### src/rtl/ad9361_init_seq_if.sv
// ---------------------------------------------------------------------------
// ad9361_init_seq_if
//   Request/response bundle between the AD9361 bring-up sequencer and the
//   AD9361 SPI register driver.
//
//   Signals
//     spi_addr      10  register address            (sequencer -> driver)
//     spi_wdata      8  write data                  (sequencer -> driver)
//     spi_wr_rdn     1  1 = write, 0 = read         (sequencer -> driver)
//     spi_en         1  level request               (sequencer -> driver)
//     spi_rdata      8  read data                   (driver -> sequencer)
//     spi_rdata_en   1  read data strobe            (driver -> sequencer)
//     spi_busy       1  frame in progress           (driver -> sequencer)
//
//   Modports
//     master  the sequencer side (drives the request)
//     slave   the SPI driver side (answers the request)
// ---------------------------------------------------------------------------
interface ad9361_init_seq_if;
    logic [9:0] spi_addr;
    logic [7:0] spi_wdata;
    logic       spi_wr_rdn;
    logic       spi_en;
    logic [7:0] spi_rdata;
    logic       spi_rdata_en;
    logic       spi_busy;

    modport master (
        output spi_addr,
        output spi_wdata,
        output spi_wr_rdn,
        output spi_en,
        input  spi_rdata,
        input  spi_rdata_en,
        input  spi_busy
    );

    modport slave (
        input  spi_addr,
        input  spi_wdata,
        input  spi_wr_rdn,
        input  spi_en,
        output spi_rdata,
        output spi_rdata_en,
        output spi_busy
    );
endinterface

### src/rtl/ad9361_init_seq.sv
// ---------------------------------------------------------------------------
// ad9361_init_seq
//   Table-driven AD9361 bring-up sequencer. Walks a command ROM from index 0
//   and executes each 32-bit command through the AD9361 SPI register driver:
//   register writes, register reads, masked polls and timed delays.
//
//   Command word: op[31:30] addr[29:20] data[19:12] mask[11:4] rsvd[3:0]
//     op 00 WRITE  addr <= data
//     op 01 READ   addr -> rd_data, rd_vld pulse
//     op 10 POLL   read addr until (rdata & mask) == (data & mask)
//     op 11 DELAY  {addr,data} * DLY_TICK cycles; a count of 0 is END
//
//   Parameters
//     ROM_AW    ROM address width (table depth 2**ROM_AW)
//     DLY_TICK  sys_clk cycles per DELAY count unit
//     POLL_MAX  POLL attempts before error (timeout build only)
//
//   Ports
//     sys_clk, sys_rst_n   clock, synchronous active-low reset
//     start                1-cycle pulse, runs the table from index 0
//     busy                 high from start accept until done/error
//     done                 1-cycle pulse when the table end is reached
//     error                sticky until next start, POLL timed out
//     cmd_idx              index of the command executing / failed
//     rd_data, rd_vld      last READ/POLL result, pulse on READ update
//     rom_addr, rom_data   command ROM (data valid 1 cycle after address)
//     spi                  SPI driver request side (master modport)
//
//   Build option
//     AD9361_SEQ_TIMEOUT_EN  when defined, a POLL gives up after POLL_MAX
//                            mismatching reads and the sequencer raises
//                            error. When undefined, a POLL retries forever
//                            and error is tied low.
// ---------------------------------------------------------------------------
module ad9361_init_seq #(
    parameter int ROM_AW   = 6,
    parameter int DLY_TICK = 20,
    parameter int POLL_MAX = 255
) (
    input  logic              sys_clk,
    input  logic              sys_rst_n,
    input  logic              start,
    output logic              busy,
    output logic              done,
    output logic              error,
    output logic [ROM_AW-1:0] cmd_idx,
    output logic [7:0]        rd_data,
    output logic              rd_vld,
    output logic [ROM_AW-1:0] rom_addr,
    input  logic [31:0]       rom_data,
    ad9361_init_seq_if.master spi
);

    localparam logic [1:0] OP_WRITE = 2'b00;
    localparam logic [1:0] OP_READ  = 2'b01;
    localparam logic [1:0] OP_POLL  = 2'b10;
    localparam logic [1:0] OP_DELAY = 2'b11;

    localparam int                TICK_W     = (DLY_TICK > 1) ? $clog2(DLY_TICK) : 1;
    localparam logic [TICK_W-1:0] TICK_LAST  = TICK_W'(DLY_TICK - 1);
    // The cycle that loads the delay counter is counted as the first tick
    // cycle, so the whole wait including that cycle is count*DLY_TICK.
    localparam logic [TICK_W-1:0] TICK_FIRST = (DLY_TICK > 1) ? TICK_W'(1) : '0;
    localparam logic [ROM_AW-1:0] IDX_LAST   = '1;

    typedef enum logic [3:0] {
        S_IDLE,
        S_FETCH,
        S_DECODE,
        S_SPI_REQ,
        S_SPI_ACK,
        S_SPI_WAIT,
        S_CHECK,
        S_DELAY,
        S_NEXT,
        S_DONE,
        S_ERR
    } state_t;

    state_t            state;

    logic [1:0]        cmd_op;
    logic [7:0]        cmd_mask;

    logic [9:0]        spi_addr_r;
    logic [7:0]        spi_wdata_r;
    logic              spi_wr_rdn_r;
    logic              spi_en_r;

    logic [7:0]        cap_data;
    logic              cap_vld;

    logic [17:0]       dly_units;
    logic [TICK_W-1:0] dly_tick;
    logic              dly_retry;

    logic              poll_match;

`ifdef AD9361_SEQ_TIMEOUT_EN
    localparam logic [7:0] POLL_LAST = 8'(POLL_MAX - 1);
    logic [7:0]        poll_cnt;
    logic              error_r;

    assign error = error_r;
`else
    logic              unused_cfg;

    assign error      = 1'b0;
    assign unused_cfg = (POLL_MAX > 0);
`endif

    logic              unused_rsvd;
    assign unused_rsvd = ^rom_data[3:0];

    assign spi.spi_addr   = spi_addr_r;
    assign spi.spi_wdata  = spi_wdata_r;
    assign spi.spi_wr_rdn = spi_wr_rdn_r;
    assign spi.spi_en     = spi_en_r;

    // Only the bits selected by the mask take part in the POLL comparison.
    assign poll_match = ((cap_data ^ spi_wdata_r) & cmd_mask) == 8'h00;

    // Sequencer state machine. All outputs are registered here; done and
    // rd_vld default low every cycle so they form single-cycle pulses.
    always_ff @(posedge sys_clk) begin
        if (!sys_rst_n) begin
            state        <= S_IDLE;
            busy         <= 1'b0;
            done         <= 1'b0;
            rd_vld       <= 1'b0;
            rd_data      <= 8'h00;
            cmd_idx      <= '0;
            rom_addr     <= '0;
            cmd_op       <= OP_WRITE;
            cmd_mask     <= 8'h00;
            spi_addr_r   <= 10'h000;
            spi_wdata_r  <= 8'h00;
            spi_wr_rdn_r <= 1'b1;
            spi_en_r     <= 1'b0;
            cap_data     <= 8'h00;
            cap_vld      <= 1'b0;
            dly_units    <= 18'd0;
            dly_tick     <= '0;
            dly_retry    <= 1'b0;
`ifdef AD9361_SEQ_TIMEOUT_EN
            poll_cnt     <= 8'd0;
            error_r      <= 1'b0;
`endif
        end else begin
            done   <= 1'b0;
            rd_vld <= 1'b0;

            case (state)
                S_IDLE: begin
                    if (start) begin
                        busy     <= 1'b1;
                        cmd_idx  <= '0;
                        rom_addr <= '0;
`ifdef AD9361_SEQ_TIMEOUT_EN
                        error_r  <= 1'b0;
`endif
                        state    <= S_FETCH;
                    end
                end

                // The ROM address was set on the way in; this cycle lets the
                // synchronous ROM present the word for DECODE.
                S_FETCH: begin
                    state <= S_DECODE;
                end

                S_DECODE: begin
                    cmd_op   <= rom_data[31:30];
                    cmd_mask <= rom_data[11:4];
                    case (rom_data[31:30])
                        OP_DELAY: begin
                            if (rom_data[29:12] == 18'd0) begin
                                done  <= 1'b1;
                                busy  <= 1'b0;
                                state <= S_DONE;
                            end else begin
                                dly_units <= rom_data[29:12];
                                dly_tick  <= TICK_FIRST;
                                dly_retry <= 1'b0;
                                state     <= S_DELAY;
                            end
                        end
                        default: begin
                            spi_addr_r   <= rom_data[29:20];
                            spi_wdata_r  <= rom_data[19:12];
                            spi_wr_rdn_r <= (rom_data[31:30] == OP_WRITE);
                            spi_en_r     <= 1'b1;
                            cap_vld      <= 1'b0;
`ifdef AD9361_SEQ_TIMEOUT_EN
                            poll_cnt     <= 8'd0;
`endif
                            state        <= S_SPI_REQ;
                        end
                    endcase
                end

                // Hold the request until the driver shows it has taken it;
                // the request drops on the same edge busy is seen.
                S_SPI_REQ: begin
                    if (spi.spi_busy) begin
                        spi_en_r <= 1'b0;
                        state    <= S_SPI_ACK;
                    end
                end

                S_SPI_ACK: begin
                    if (spi.spi_rdata_en && !cap_vld) begin
                        cap_data <= spi.spi_rdata;
                        cap_vld  <= 1'b1;
                    end
                    state <= S_SPI_WAIT;
                end

                // Reads finish only once both the data strobe has been seen
                // and the driver has dropped busy, whichever comes last.
                S_SPI_WAIT: begin
                    if (spi.spi_rdata_en && !cap_vld) begin
                        cap_data <= spi.spi_rdata;
                        cap_vld  <= 1'b1;
                    end
                    if (!spi.spi_busy && (spi_wr_rdn_r || cap_vld || spi.spi_rdata_en)) begin
                        state <= S_CHECK;
                    end
                end

                S_CHECK: begin
                    case (cmd_op)
                        OP_READ: begin
                            rd_data <= cap_data;
                            rd_vld  <= 1'b1;
                            state   <= S_NEXT;
                        end
                        OP_POLL: begin
                            rd_data <= cap_data;
                            if (poll_match) begin
                                state <= S_NEXT;
                            end
`ifdef AD9361_SEQ_TIMEOUT_EN
                            else if (poll_cnt == POLL_LAST) begin
                                error_r <= 1'b1;
                                busy    <= 1'b0;
                                state   <= S_ERR;
                            end
`endif
                            else begin
`ifdef AD9361_SEQ_TIMEOUT_EN
                                poll_cnt  <= poll_cnt + 8'd1;
`endif
                                dly_units <= 18'd1;
                                dly_tick  <= TICK_FIRST;
                                dly_retry <= 1'b1;
                                state     <= S_DELAY;
                            end
                        end
                        default: begin
                            state <= S_NEXT;
                        end
                    endcase
                end

                // Count units of DLY_TICK cycles. A POLL retry returns
                // straight to the SPI request instead of the next command.
                S_DELAY: begin
                    if (dly_tick == TICK_LAST) begin
                        dly_tick <= '0;
                        if (dly_units == 18'd1) begin
                            if (dly_retry) begin
                                spi_en_r <= 1'b1;
                                cap_vld  <= 1'b0;
                                state    <= S_SPI_REQ;
                            end else begin
                                state <= S_NEXT;
                            end
                        end else begin
                            dly_units <= dly_units - 18'd1;
                        end
                    end else begin
                        dly_tick <= dly_tick + TICK_W'(1);
                    end
                end

                // Running off the last table entry ends the run; the index
                // never wraps back to 0.
                S_NEXT: begin
                    if (cmd_idx == IDX_LAST) begin
                        done  <= 1'b1;
                        busy  <= 1'b0;
                        state <= S_DONE;
                    end else begin
                        cmd_idx  <= cmd_idx + 1'b1;
                        rom_addr <= cmd_idx + 1'b1;
                        state    <= S_FETCH;
                    end
                end

                S_DONE: begin
                    state <= S_IDLE;
                end

                S_ERR: begin
                    state <= S_IDLE;
                end

                default: begin
                    state <= S_IDLE;
                end
            endcase
        end
    end

endmodule

### src/flat_wrapper.sv
// flat-port wrapper written by rule: the top's interface ports become plain ports
module ad9361_init_seq_flat 
#(
    parameter int ROM_AW   = 6,
    parameter int DLY_TICK = 20,
    parameter int POLL_MAX = 255
)
  (sys_clk, sys_rst_n, start, busy, done, error, cmd_idx, rd_data, rd_vld, rom_addr, rom_data, spi_spi_addr, spi_spi_wdata, spi_spi_wr_rdn, spi_spi_en, spi_spi_rdata, spi_spi_rdata_en, spi_spi_busy);
  ad9361_init_seq_if spi_i ();
  input  logic sys_clk;
  input  logic sys_rst_n;
  input  logic start;
  output logic busy;
  output logic done;
  output logic error;
  output logic [ROM_AW-1:0] cmd_idx;
  output logic [7:0] rd_data;
  output logic rd_vld;
  output logic [ROM_AW-1:0] rom_addr;
  input  logic [31:0] rom_data;
  output wire logic [$bits(spi_i.spi_addr)-1:0] spi_spi_addr;
  output wire logic [$bits(spi_i.spi_wdata)-1:0] spi_spi_wdata;
  output wire logic [$bits(spi_i.spi_wr_rdn)-1:0] spi_spi_wr_rdn;
  output wire logic [$bits(spi_i.spi_en)-1:0] spi_spi_en;
  input wire logic [$bits(spi_i.spi_rdata)-1:0] spi_spi_rdata;
  input wire logic [$bits(spi_i.spi_rdata_en)-1:0] spi_spi_rdata_en;
  input wire logic [$bits(spi_i.spi_busy)-1:0] spi_spi_busy;
  assign spi_spi_addr = spi_i.spi_addr;
  assign spi_spi_wdata = spi_i.spi_wdata;
  assign spi_spi_wr_rdn = spi_i.spi_wr_rdn;
  assign spi_spi_en = spi_i.spi_en;
  assign spi_i.spi_rdata = spi_spi_rdata;
  assign spi_i.spi_rdata_en = spi_spi_rdata_en;
  assign spi_i.spi_busy = spi_spi_busy;
  ad9361_init_seq #(.ROM_AW(ROM_AW), .DLY_TICK(DLY_TICK), .POLL_MAX(POLL_MAX)) u_core (.sys_clk(sys_clk), .sys_rst_n(sys_rst_n), .start(start), .busy(busy), .done(done), .error(error), .cmd_idx(cmd_idx), .rd_data(rd_data), .rd_vld(rd_vld), .rom_addr(rom_addr), .rom_data(rom_data), .spi(spi_i));
endmodule
### config.mk
export PLATFORM = asap7
export DESIGN_NAME = ad9361_init_seq_flat
export DESIGN_NICKNAME = d
export VERILOG_FILES = /design/src/rtl/ad9361_init_seq_if.sv /design/src/rtl/ad9361_init_seq.sv /design/src/flat_wrapper.sv
export SDC_FILE = /design/constraint.sdc
export NUM_CORES = 1
export LEC_CHECK = 0
export ABC_CLOCK_PERIOD_IN_PS = 280
export BUFFER_PORTS_ARGS = -buffer_cell BUFx2_ASAP7_75t_R
export CAP_MARGIN = 20
export CORE_MARGIN = 0.5
export CORE_UTILIZATION = 40
export CORNER = TC
export DETAILED_ROUTE_END_ITERATION = 6
export GPL_TIMING_DRIVEN = 0
export PLACE_DENSITY = 0.69
export SETUP_SLACK_MARGIN = 20.0
export SYNTH_ARGS = -nofsm -noshare
export SYNTH_HDL_FRONTEND = slang
export SYNTH_SLANG_ARGS = --single-unit
### constraint.sdc
# times in ps, capacitances in fF
create_clock -name sys_clk -period 280 [get_ports sys_clk]
set_input_delay 56 -clock sys_clk [delete_from_list [all_inputs] [get_ports sys_clk]]
set_output_delay 56 -clock sys_clk [all_outputs]
set_load 0.5 [all_outputs]
==> results.json, run 1 <==
{
  "status": "finished, violations left",
  "violations": "negative setup slack",
  "cap_violations": 0,
  "cts_buffer_depth": 2,
  "io_pins": 89,
  "clk_latency_ps": 68,
  "hp-class": "input port to register",
  "drtIter0Drc": 135,
  "crit_arrival_ps": 375,
  "drc": 0,
  "setup-violations-final": 35,
  "cp_slowest_cell": "DFFHQNx1",
  "drive_above_1_share_pct": 53.0,
  "crit_fanout": 8,
  "max_freq_mhz": 3220,
  "n_antenna_cell": 0,
  "clkPwrFrac_pct": 14.0,
  "worstMarginPinSlew_ps": 75.2,
  "cpPeakStageDelay_ps": 68,
  "finalSetupTns_ps": -616,
  "fin_util_pct": 53.0,
  "routed_wl_mm": 1.65,
  "vias_per_cell": 7.18,
  "first_pass_iters": 4,
  "hold_slack_ps": 11.3,
  "initial_core_util_pct": 41.0,
  "core_um2": 164,
  "power.total_mw": 2.07,
  "skew_ps": 5.03,
  "ant_nets": 0,
  "gp_congestion": 0.575,
  "p_leak_nw": 89.4,
  "cts_buffers": 9,
  "layout_commonest_cell": "BUFx2",
  "endpoint_kind": "register",
  "clock-sinks": 84,
  "num_rows": 47,
  "final_nets": 733,
  "required_ps": 345,
  "final_hold_viol_count": 0,
  "clkTransAtPathRegs_ps": 31,
  "netlist_area_um2": 67.2,
  "h-tree-depth": 3,
  "tritoncts": "done",
  "die_x_um": 14.0,
  "ys_types": 40,
  "p_comb_share_pct": 58.0,
  "avgSynthCellArea_um2": 0.129,
  "sequentialPowerShare_pct": 28.0,
  "syn-instance-count": 523,
  "grt_pass1_vias": 5125,
  "relSlewSlack_pct": 76.5,
  "p_sw_share_pct": 35.0,
  "grt_start_max_net_pins": 17,
  "fin_crit_sh_pct": 111,
  "layout.cells.most_common_list": "104 x BUFx2, 84 x DFFHQNx1, 72 x BUFx3, 72 x OA211x2, 67 x INVx1",
  "io_buffers": 82,
  "crit_chain": "AND4x2 -> BUFx6f -> AND3x1 -> XNOR2x2 -> AO22x1 -> OR3x1 -> OA211x2",
  "die_h_um": 14.0,
  "dieArea_um2": 195,
  "synth_fp_nets": 568,
  "ir_worst_vdd_uv": 6340,
  "wire_per_inst_um": 2.10,
  "hpwl_mm": 1.13,
  "cp-start-kind": "register",
  "vias": 5649,
  "intPower_mw": 1.35,
  "cts-root-buf": "BUFx4",
  "pwr_density_cell_nw_per_um2": 23800,
  "p_sw_uw": 724,
  "area_growth_pct": 29.2,
  "yosysSeqAreaShare_pct": 36.4,
  "timing.final.crit_period_ps": 310,
  "fin_ws_ps": -30.5,
  "worst-setup-path-type": "register to register",
  "grt.total_usage_pct": 10.1,
  "ys_warn_count": 1,
  "slew_violations": 0,
  "grt-ovfl-total": 0,
  "grt_first_pass_wirelength_mm": 2.50,
  "nFillCells": 813,
  "rsz0062_at_grt": "true",
  "synth-seq-cells": 84
}
## layer usage
| layer | GRT usage [%] | vias up | wire, um |
|---|---|---|---|
| M1 | - | 2161 | - |
| M2 | 23.7 | 3015 | 645 |
| M3 | 19.3 | 392 | 772 |
| M4 | 3.31 | 81 | 166 |
| M5 | 3.13 | 0 | 66 |
| M6 | 0 | 0 | 0 |
| M7 | 0 | - | 0 |
## cells by family (layout without fill, tap and decap cells)
| group | Yosys count | after routing | share of synthesized area (%) |
|---|---|---|---|
| fa+ha+maj | 1 | 1 | 0.195 |
| xor+xnor | 24 | 24 | 5.73 |
| compound gates | 136 | 136 | 24.1 |
| buf+inv | 112 | 282 | 10.1 |
| other cells | 1 | 1 | 0.0651 |
| simple gates | 165 | 165 | 23.4 |
| flops | 84 | 84 | 36.4 |
## worst paths after layout
kind | slack, ps | start | depth (start not counted) | end
max | -30 | u_core.dly_units[2]$_SDFFE_PN0P_ | 7 | u_core.dly_units[9]$_SDFFE_PN0P_
min reg2reg | 73 | u_core.cap_vld$_SDFFE_PN0P_ | 2 | u_core.cap_vld$_SDFFE_PN0P_
min | 11 | rom_data[30] | 2 | u_core.cmd_op[0]$_SDFFE_PN0P_
max reg2reg | -30 | u_core.dly_units[2]$_SDFFE_PN0P_ | 7 | u_core.dly_units[9]$_SDFFE_PN0P_
## worst max-delay path, delay by kind of cell (launching register included)
kind            cells  cell delay (ps)
simple gates        3              112
flops               1               68
xor+xnor            1               35
buf+inv             1               28
compound gates      2               61
## power groups by stage
| stage | registers [mW] | clock network [mW] | logic [mW] |
|---|---|---|---|
| after floorplan | 0.602 | 0 | 0.844 |
| after global placement | 0.614 | 0 | 0.951 |
| after detailed placement | 0.615 | 0 | 0.959 |
| after CTS | 0.577 | 0.289 | 1.14 |
| after global routing | 0.584 | 0.300 | 1.24 |
| final | 0.579 | 0.291 | 1.20 |
## cells in the mapped netlist
cell type   n  share of area [%]
AND2x2     14                1.8
AND5x1      5               0.87
XNOR2x2    24                5.7
OAI22x1     4               0.87
AO221x1     2               0.43
OR5x2       1               0.20
DFFHQNx1   84                 36
OAI21x1     5               0.87
INVx1      70                4.6
AO21x1     13                1.7
AO31x2      1               0.35
NOR2x2      2               0.43
BUFx8       2               0.52
AND3x1     19                2.5
BUFx3       2               0.26
AND4x1     15                2.3
OR5x1       2               0.35
AO22x1     12                2.3
OR4x1       8                1.2
BUFx2      32                3.5
NAND3x1     4               0.95
NOR2x1     12                1.6
BUFx6f      6                1.3
OR3x1      25                3.3
AOI221x1    1               0.30
OR4x2       3               0.52
OR2x2       3               0.39
AO211x2     2               0.69
NAND2x1    48                6.2
TIELOx1     1              0.065
AND4x2      1               0.17
AOI211x1    1               0.26
AOI22x1     2               0.43
NOR3x1      2               0.48
OA21x2     14                2.1
OA211x2    72                 12
AOI21x1     3               0.52
MAJx2       1               0.20
AO32x1      4               0.69
OR3x4       1               0.20
## final cells by class
cell class                      count  area (um2)  area share, %
Multi-Input combinational cell    326        36.9           42.4
Sequential cell                    84        24.5           28.2
Timing Repair Buffer              154        12.7           14.6
Buffer                             42        4.20           4.83
Inverter                           70        3.11           3.57
Tap cell                           94        2.74           3.15
Clock buffer                       11        1.79           2.06
Clock inverter                      5       0.962           1.11
Tie cell                            1      0.0437         0.0503
## repair_timing
action                     4_1_cts  5_1_grt
pin swaps                       13       18
setup buffers                   54       16
setup endpoints to repair       76       77
hold buffers                     0        0
gates resized for setup         13       12
gates cloned                     1        1
## sequential cells by signal (all words and copies together), names as in the netlist, 2 cells and up
register              flops
u_core.cmd_op             2
u_core.state              4
u_core.rd_data            8
u_core.spi.spi_addr      10
u_core.cap_data           8
u_core.spi.spi_wdata      8
u_core.dly_tick           5
u_core.cmd_mask           8
u_core.cmd_idx            6
u_core.dly_units         18
## metrics by stage
| step | instances | instance area [um2] | setup WS, ps |
|---|---|---|---|
| 2_1_floorplan | 523 | 68.0 | -14.9 |
| 3_3_place_gp | 699 | 76.8 | -57.2 |
| 3_5_place_dp | 699 | 76.8 | -58.0 |
| 4_1_cts | 770 | 85.0 | -25.5 |
| 5_1_grt | 787 | 86.9 | -31.7 |
| 6_report | 787 | 86.9 | -30.5 |
(Power assumes the default switching activity.)
==> run 2, diff against run 1 <==
BUFFER_PORTS_ARGS = -buffer_cell BUFx4_ASAP7_75t_R   (was -buffer_cell BUFx2_ASAP7_75t_R)
==> results.json, run 2 (same netlist as run 1, synthesis figures left out) <==
{
  "rsz0062_at_grt": "true",
  "max_freq_mhz": 3240,
  "largest_reg_flops": 18,
  "holdCritStartpoint": "rom_data[30]",
  "layout_commonest_cell": "BUFx4",
  "grt_pass1_vias": 5071,
  "status": "finished, violations left",
  "cts_buffer_depth": 2,
  "cts-root-buf": "BUFx4",
  "vias": 5761,
  "clkTransAtPathRegs_ps": 28,
  "post-place-cells": 699,
  "slew_violations": 0,
  "cts_buffers": 9,
  "required_ps": 342,
  "hpwl_mm": 1.13,
  "drtIter0Drc": 88,
  "initial_core_util_pct": 41.0,
  "fin_crit_sh_pct": 110,
  "reg2reg_depth": 9,
  "drive_above_1_share_pct": 54.8,
  "skew_ps": 4.92,
  "final_hold_viol_count": 0,
  "first_pass_iters": 4,
  "layout.cells.most_common_list": "91 x BUFx4, 84 x DFFHQNx1, 74 x BUFx3, 72 x OA211x2, 65 x INVx1",
  "worst-setup-path-type": "register to register",
  "n_antenna_cell": 0,
  "crit_arrival_ps": 371,
  "whs_path_depth": 2,
  "ant_nets": 0,
  "gp_congestion": 0.576,
  "pwr_density_cell_nw_per_um2": 23300,
  "r2r-start": "u_core.dly_units[4]$_SDFFE_PN0P_",
  "cp-start-kind": "register",
  "vias_per_cell": 7.18,
  "setup-violations-final": 27,
  "min_to": "u_core.cmd_op[0]$_SDFFE_PN0P_",
  "rrSetupSlack_ps": -29,
  "grt_first_pass_wirelength_mm": 2.50,
  "m4_length_um": 172,
  "grt-ovfl-total": 0,
  "wire_per_inst_um": 2.10,
  "fin_area_um2": 91.7,
  "instances_no_fill": 802,
  "core_um2": 164,
  "area_growth_pct": 36.4,
  "worstMarginPinSlew_ps": 79.6,
  "clk_latency_ps": 67,
  "num_rows": 47,
  "drc": 0,
  "power.total_mw": 2.13,
  "ir_worst_vdd_uv": 7330,
  "tritoncts": "done",
  "violations": "negative setup slack",
  "m3_length_um": 837,
  "finalSetupTns_ps": -520,
  "wl_m2_um": 640,
  "cap_violations": 0,
  "io_buffers": 82,
  "die_h_um": 14.0,
  "final_nets": 748,
  "r2r-end": "u_core.dly_units[14]$_SDFFE_PN0P_",
  "dieArea_um2": 195,
  "clock-sinks": 84,
  "io_pins": 89,
  "crit_fanout": 5,
  "fin_ws_ps": -28.9,
  "endpoint_kind": "register",
  "grt.total_usage_pct": 10.2,
  "relSlewSlack_pct": 75.1,
  "die_x_um": 14.0,
  "p_leak_nw": 102,
  "timing.final.crit_period_ps": 309,
  "routed_wl_mm": 1.68,
  "regMostFlops": "u_core.dly_units",
  "grt_start_max_net_pins": 16,
  "h-tree-depth": 3,
  "nFillCells": 794,
  "post_dp_cell_area_um2": 79.2,
  "hp-class": "input port to register"
}
## run 2: changes by cell type in the layout (fill, tap and decap cells not counted), moves of 2 or more
cell / change
BUFx4f: +2
NAND2x1: -2
BUFx4: +82
AND3x4: +2
NAND2x2: +2
BUFx2: -86
BUFx3: +2
INVx2: +2
BUFx6f: +14
INVx1: -2
## run 2: worst max path at each step
stage | depth (start not counted) | to | from
finish | 9 | u_core.dly_units[14]$_SDFFE_PN0P_ | u_core.dly_units[4]$_SDFFE_PN0P_
floorplan | 7 | u_core.dly_units[9]$_SDFFE_PN0P_ | u_core.dly_units[1]$_SDFFE_PN0P_
global route | 8 | u_core.dly_units[10]$_SDFFE_PN0P_ | u_core.dly_tick[2]$_SDFFE_PN0P_
global placement | 9 | u_core.dly_units[14]$_SDFFE_PN0P_ | rom_data[26]
CTS | 8 | u_core.dly_units[14]$_SDFFE_PN0P_ | u_core.dly_units[4]$_SDFFE_PN0P_
detailed placement | 9 | u_core.dly_units[14]$_SDFFE_PN0P_ | rom_data[26]
## run 2: where the power goes
part / internal [mW] / total, mW / switching [mW]
sequential: 0.514 / 0.584 / 0.0699
combinational: 0.759 / 1.28 / 0.521
clock: 0.132 / 0.271 / 0.139
total: 1.40 / 2.13 / 0.730
## run 2: metrics by stage
step                      hold slack, ps  utilization (%)  worst slack [ps]
after floorplan                     66.8                -             -14.9
after global placement              72.9             48.3             -62.6
after detailed placement            74.4             48.3             -62.4
after CTS                           17.0             53.5             -22.2
after global routing                14.0             56.0             -32.0
final                               19.0             56.0             -28.9
## run 2: metal layers
| metal | global-route usage, % | vias to the layer above | part of all wire [%] |
|---|---|---|---|
| M6 | 0 | 0 | 0 |
| M3 | 20.1 | 402 | 50 |
| M7 | 0 | - | 0 |
| M4 | 3.17 | 53 | 10 |
| M1 | - | 2191 | - |
| M5 | 2.21 | 0 | 2.0 |
| M2 | 24.0 | 3115 | 38 |
## run 2: worst max-delay path: stages, from the launching register on
cell	delay (ps)
DFFHQNx1	54
BUFx3	20
AND4x2	45
AND3x4	32
AO21x1	19
AO221x1	27
BUFx6f	22
NOR2x2	20
BUFx6f	29
OA211x2	32
## run 2: cell type report
cell class	instances	area (um2)	area share (%)
clock inverters	4	0.612	0.668
tie cells	1	0.0437	0.0477
plain buffers	42	4.87	5.31
inverters	70	3.13	3.42
clock buffers	12	1.76	1.92
multi-input cells	326	37.3	40.6
well taps	94	2.74	2.99
flip-flops and latches	84	24.5	26.7
repair buffers	169	16.8	18.3
## run 2: what timing repair did
action,4_1_cts,5_1_grt
pin swaps,20,20
hold buffers,0,0
setup endpoints to repair,76,80
setup buffers,51,30
cloned,4,2
resized for setup,32,33
==> run 3, diff against run 2 <==
ABC_CLOCK_PERIOD_IN_PS = 356   (was 280)
PLACE_DENSITY = 0.67   (was 0.69)
clock period = 356 ps   (was 280 ps; I/O delays follow)
==> results.json, run 3 (same netlist as run 1, synthesis figures left out) <==
{
  "status": "complete, no violations",
  "die_x_um": 14.0,
  "fin_crit_sh_pct": 92.6,
  "pre_cts_ws_ps": -9.36,
  "num_rows": 47,
  "drive_above_1_share_pct": 45.6,
  "initial_core_util_pct": 41.0,
  "crit_arrival_ps": 392,
  "regMostFlops": "u_core.dly_units",
  "io_pins": 89,
  "post_dp_cell_area_um2": 78.3,
  "final_hold_viol_count": 0,
  "cts_buffer_depth": 2,
  "m3_usage_pct": 18.8,
  "post-place-cells": 699,
  "gp_congestion": 0.571,
  "clock-sinks": 84,
  "dieArea_um2": 195,
  "reg2reg_depth": 7,
  "n_antenna_cell": 0,
  "fin_area_um2": 81.7,
  "grtUsagem4_pct": 3.25,
  "power.total_mw": 1.49,
  "grt_pass1_vias": 4941,
  "layout_commonest_cell": "BUFx4",
  "largest_reg_flops": 18,
  "grt_start_max_net_pins": 16,
  "whs_path_depth": 2,
  "timing.final.crit_period_ps": 330,
  "drtIter0Drc": 120,
  "vias_per_cell": 7.33,
  "first_pass_iters": 4,
  "max_freq_mhz": 3030,
  "cp-start-kind": "register",
  "core_um2": 164,
  "tritoncts": "done",
  "required_ps": 419,
  "pwr_density_cell_nw_per_um2": 18200,
  "setup-violations-final": 0,
  "vias": 5255,
  "crit_fanout": 10,
  "clkTransAtPathRegs_ps": 27,
  "fin_ws_ps": 26.3,
  "finalSetupTns_ps": 0,
  "top_usage_layer": "M2",
  "grt.total_usage_pct": 9.62,
  "hold_buffers": 0,
  "drc": 0,
  "worst-setup-path-type": "register to register",
  "die_h_um": 14.0,
  "hp-class": "input port to register",
  "skew_ps": 4.47,
  "slew_violations": 0,
  "cts_buffers": 9,
  "relSlewSlack_pct": 72.6,
  "io_buffers": 82,
  "rsz0062_at_grt": "false",
  "endpoint_kind": "register",
  "routed_wl_mm": 1.52,
  "final_nets": 663,
  "grt-ovfl-total": 0,
  "cts-root-buf": "BUFx4",
  "worstMarginPinSlew_ps": 87.6,
  "grt_use_m2_pct": 22.2,
  "layout.cells.most_common_list": "91 x BUFx4, 84 x DFFHQNx1, 72 x OA211x2, 70 x INVx1, 48 x NAND2x1",
  "ant_nets": 0,
  "instances_no_fill": 717,
  "hpwl_mm": 1.14,
  "wire_per_inst_um": 2.12,
  "clk_latency_ps": 67,
  "p_leak_nw": 80.9,
  "cap_violations": 0,
  "ir_worst_vdd_uv": 4420,
  "h-tree-depth": 3,
  "area_growth_pct": 21.5,
  "grt_first_pass_wirelength_mm": 2.37
}
run 3: report_power, final:
group	total (mW)	leakage, nW	internal [mW]	switching [mW]
sequential	0.470	18.6	0.404	0.0661
clock	0.263	4.13	0.157	0.107
combinational	0.754	58.2	0.422	0.332
total	1.49	80.9	0.983	0.505
run 3: stage by stage:
step / util (%) / hold WS [ps]
final: 49.9 / 34.8
after global routing: 49.9 / 29.5
after CTS: 49.7 / 32.4
after detailed placement: 47.8 / 74.3
after global placement: 47.8 / 73.1
after floorplan: - / 70.4
run 3: critical path, stage by stage (launching register included):
cell	delay [ps]
DFFHQNx1	71
AND4x2	54
BUFx2	43
AND3x1	32
XNOR2x2	35
AO22x1	25
OR3x1	29
OA211x2	35
run 3: cell type report:
type	count	area, um2
well taps	94	2.74
plain buffers	42	3.75
multi-input cells	326	36.0
fillers	844	82.1
flip-flops and latches	84	24.5
repair buffers	84	8.54
clock buffers	14	2.64
tie cells	1	0.0437
clock inverters	2	0.437
inverters	70	3.06
run 3: per-layer routing:
| layer | vias to the layer above | routed length [um] |
|---|---|---|
| M5 | 0 | 43 |
| M2 | 2856 | 604 |
| M4 | 58 | 138 |
| M6 | 0 | 0 |
| M7 | - | 0 |
| M3 | 319 | 733 |
| M1 | 2022 | - |
run 3: final timing paths:
check | from | end | slack (ps)
hold / removal | rom_data[30] | u_core.cmd_op[0]$_SDFFE_PN0P_ | 35
hold reg to reg | u_core.cap_vld$_SDFFE_PN0P_ | u_core.cap_vld$_SDFFE_PN0P_ | 74
setup reg to reg | u_core.dly_units[3]$_SDFFE_PN0P_ | u_core.dly_units[12]$_SDFFE_PN0P_ | 26
setup / recovery | u_core.dly_units[3]$_SDFFE_PN0P_ | u_core.dly_units[12]$_SDFFE_PN0P_ | 26
run 3: what timing repair did:
action | CTS | global route
resized for setup | 1 | 3
setup buffers | 0 | 2
setup endpoints to repair | 1 | 8
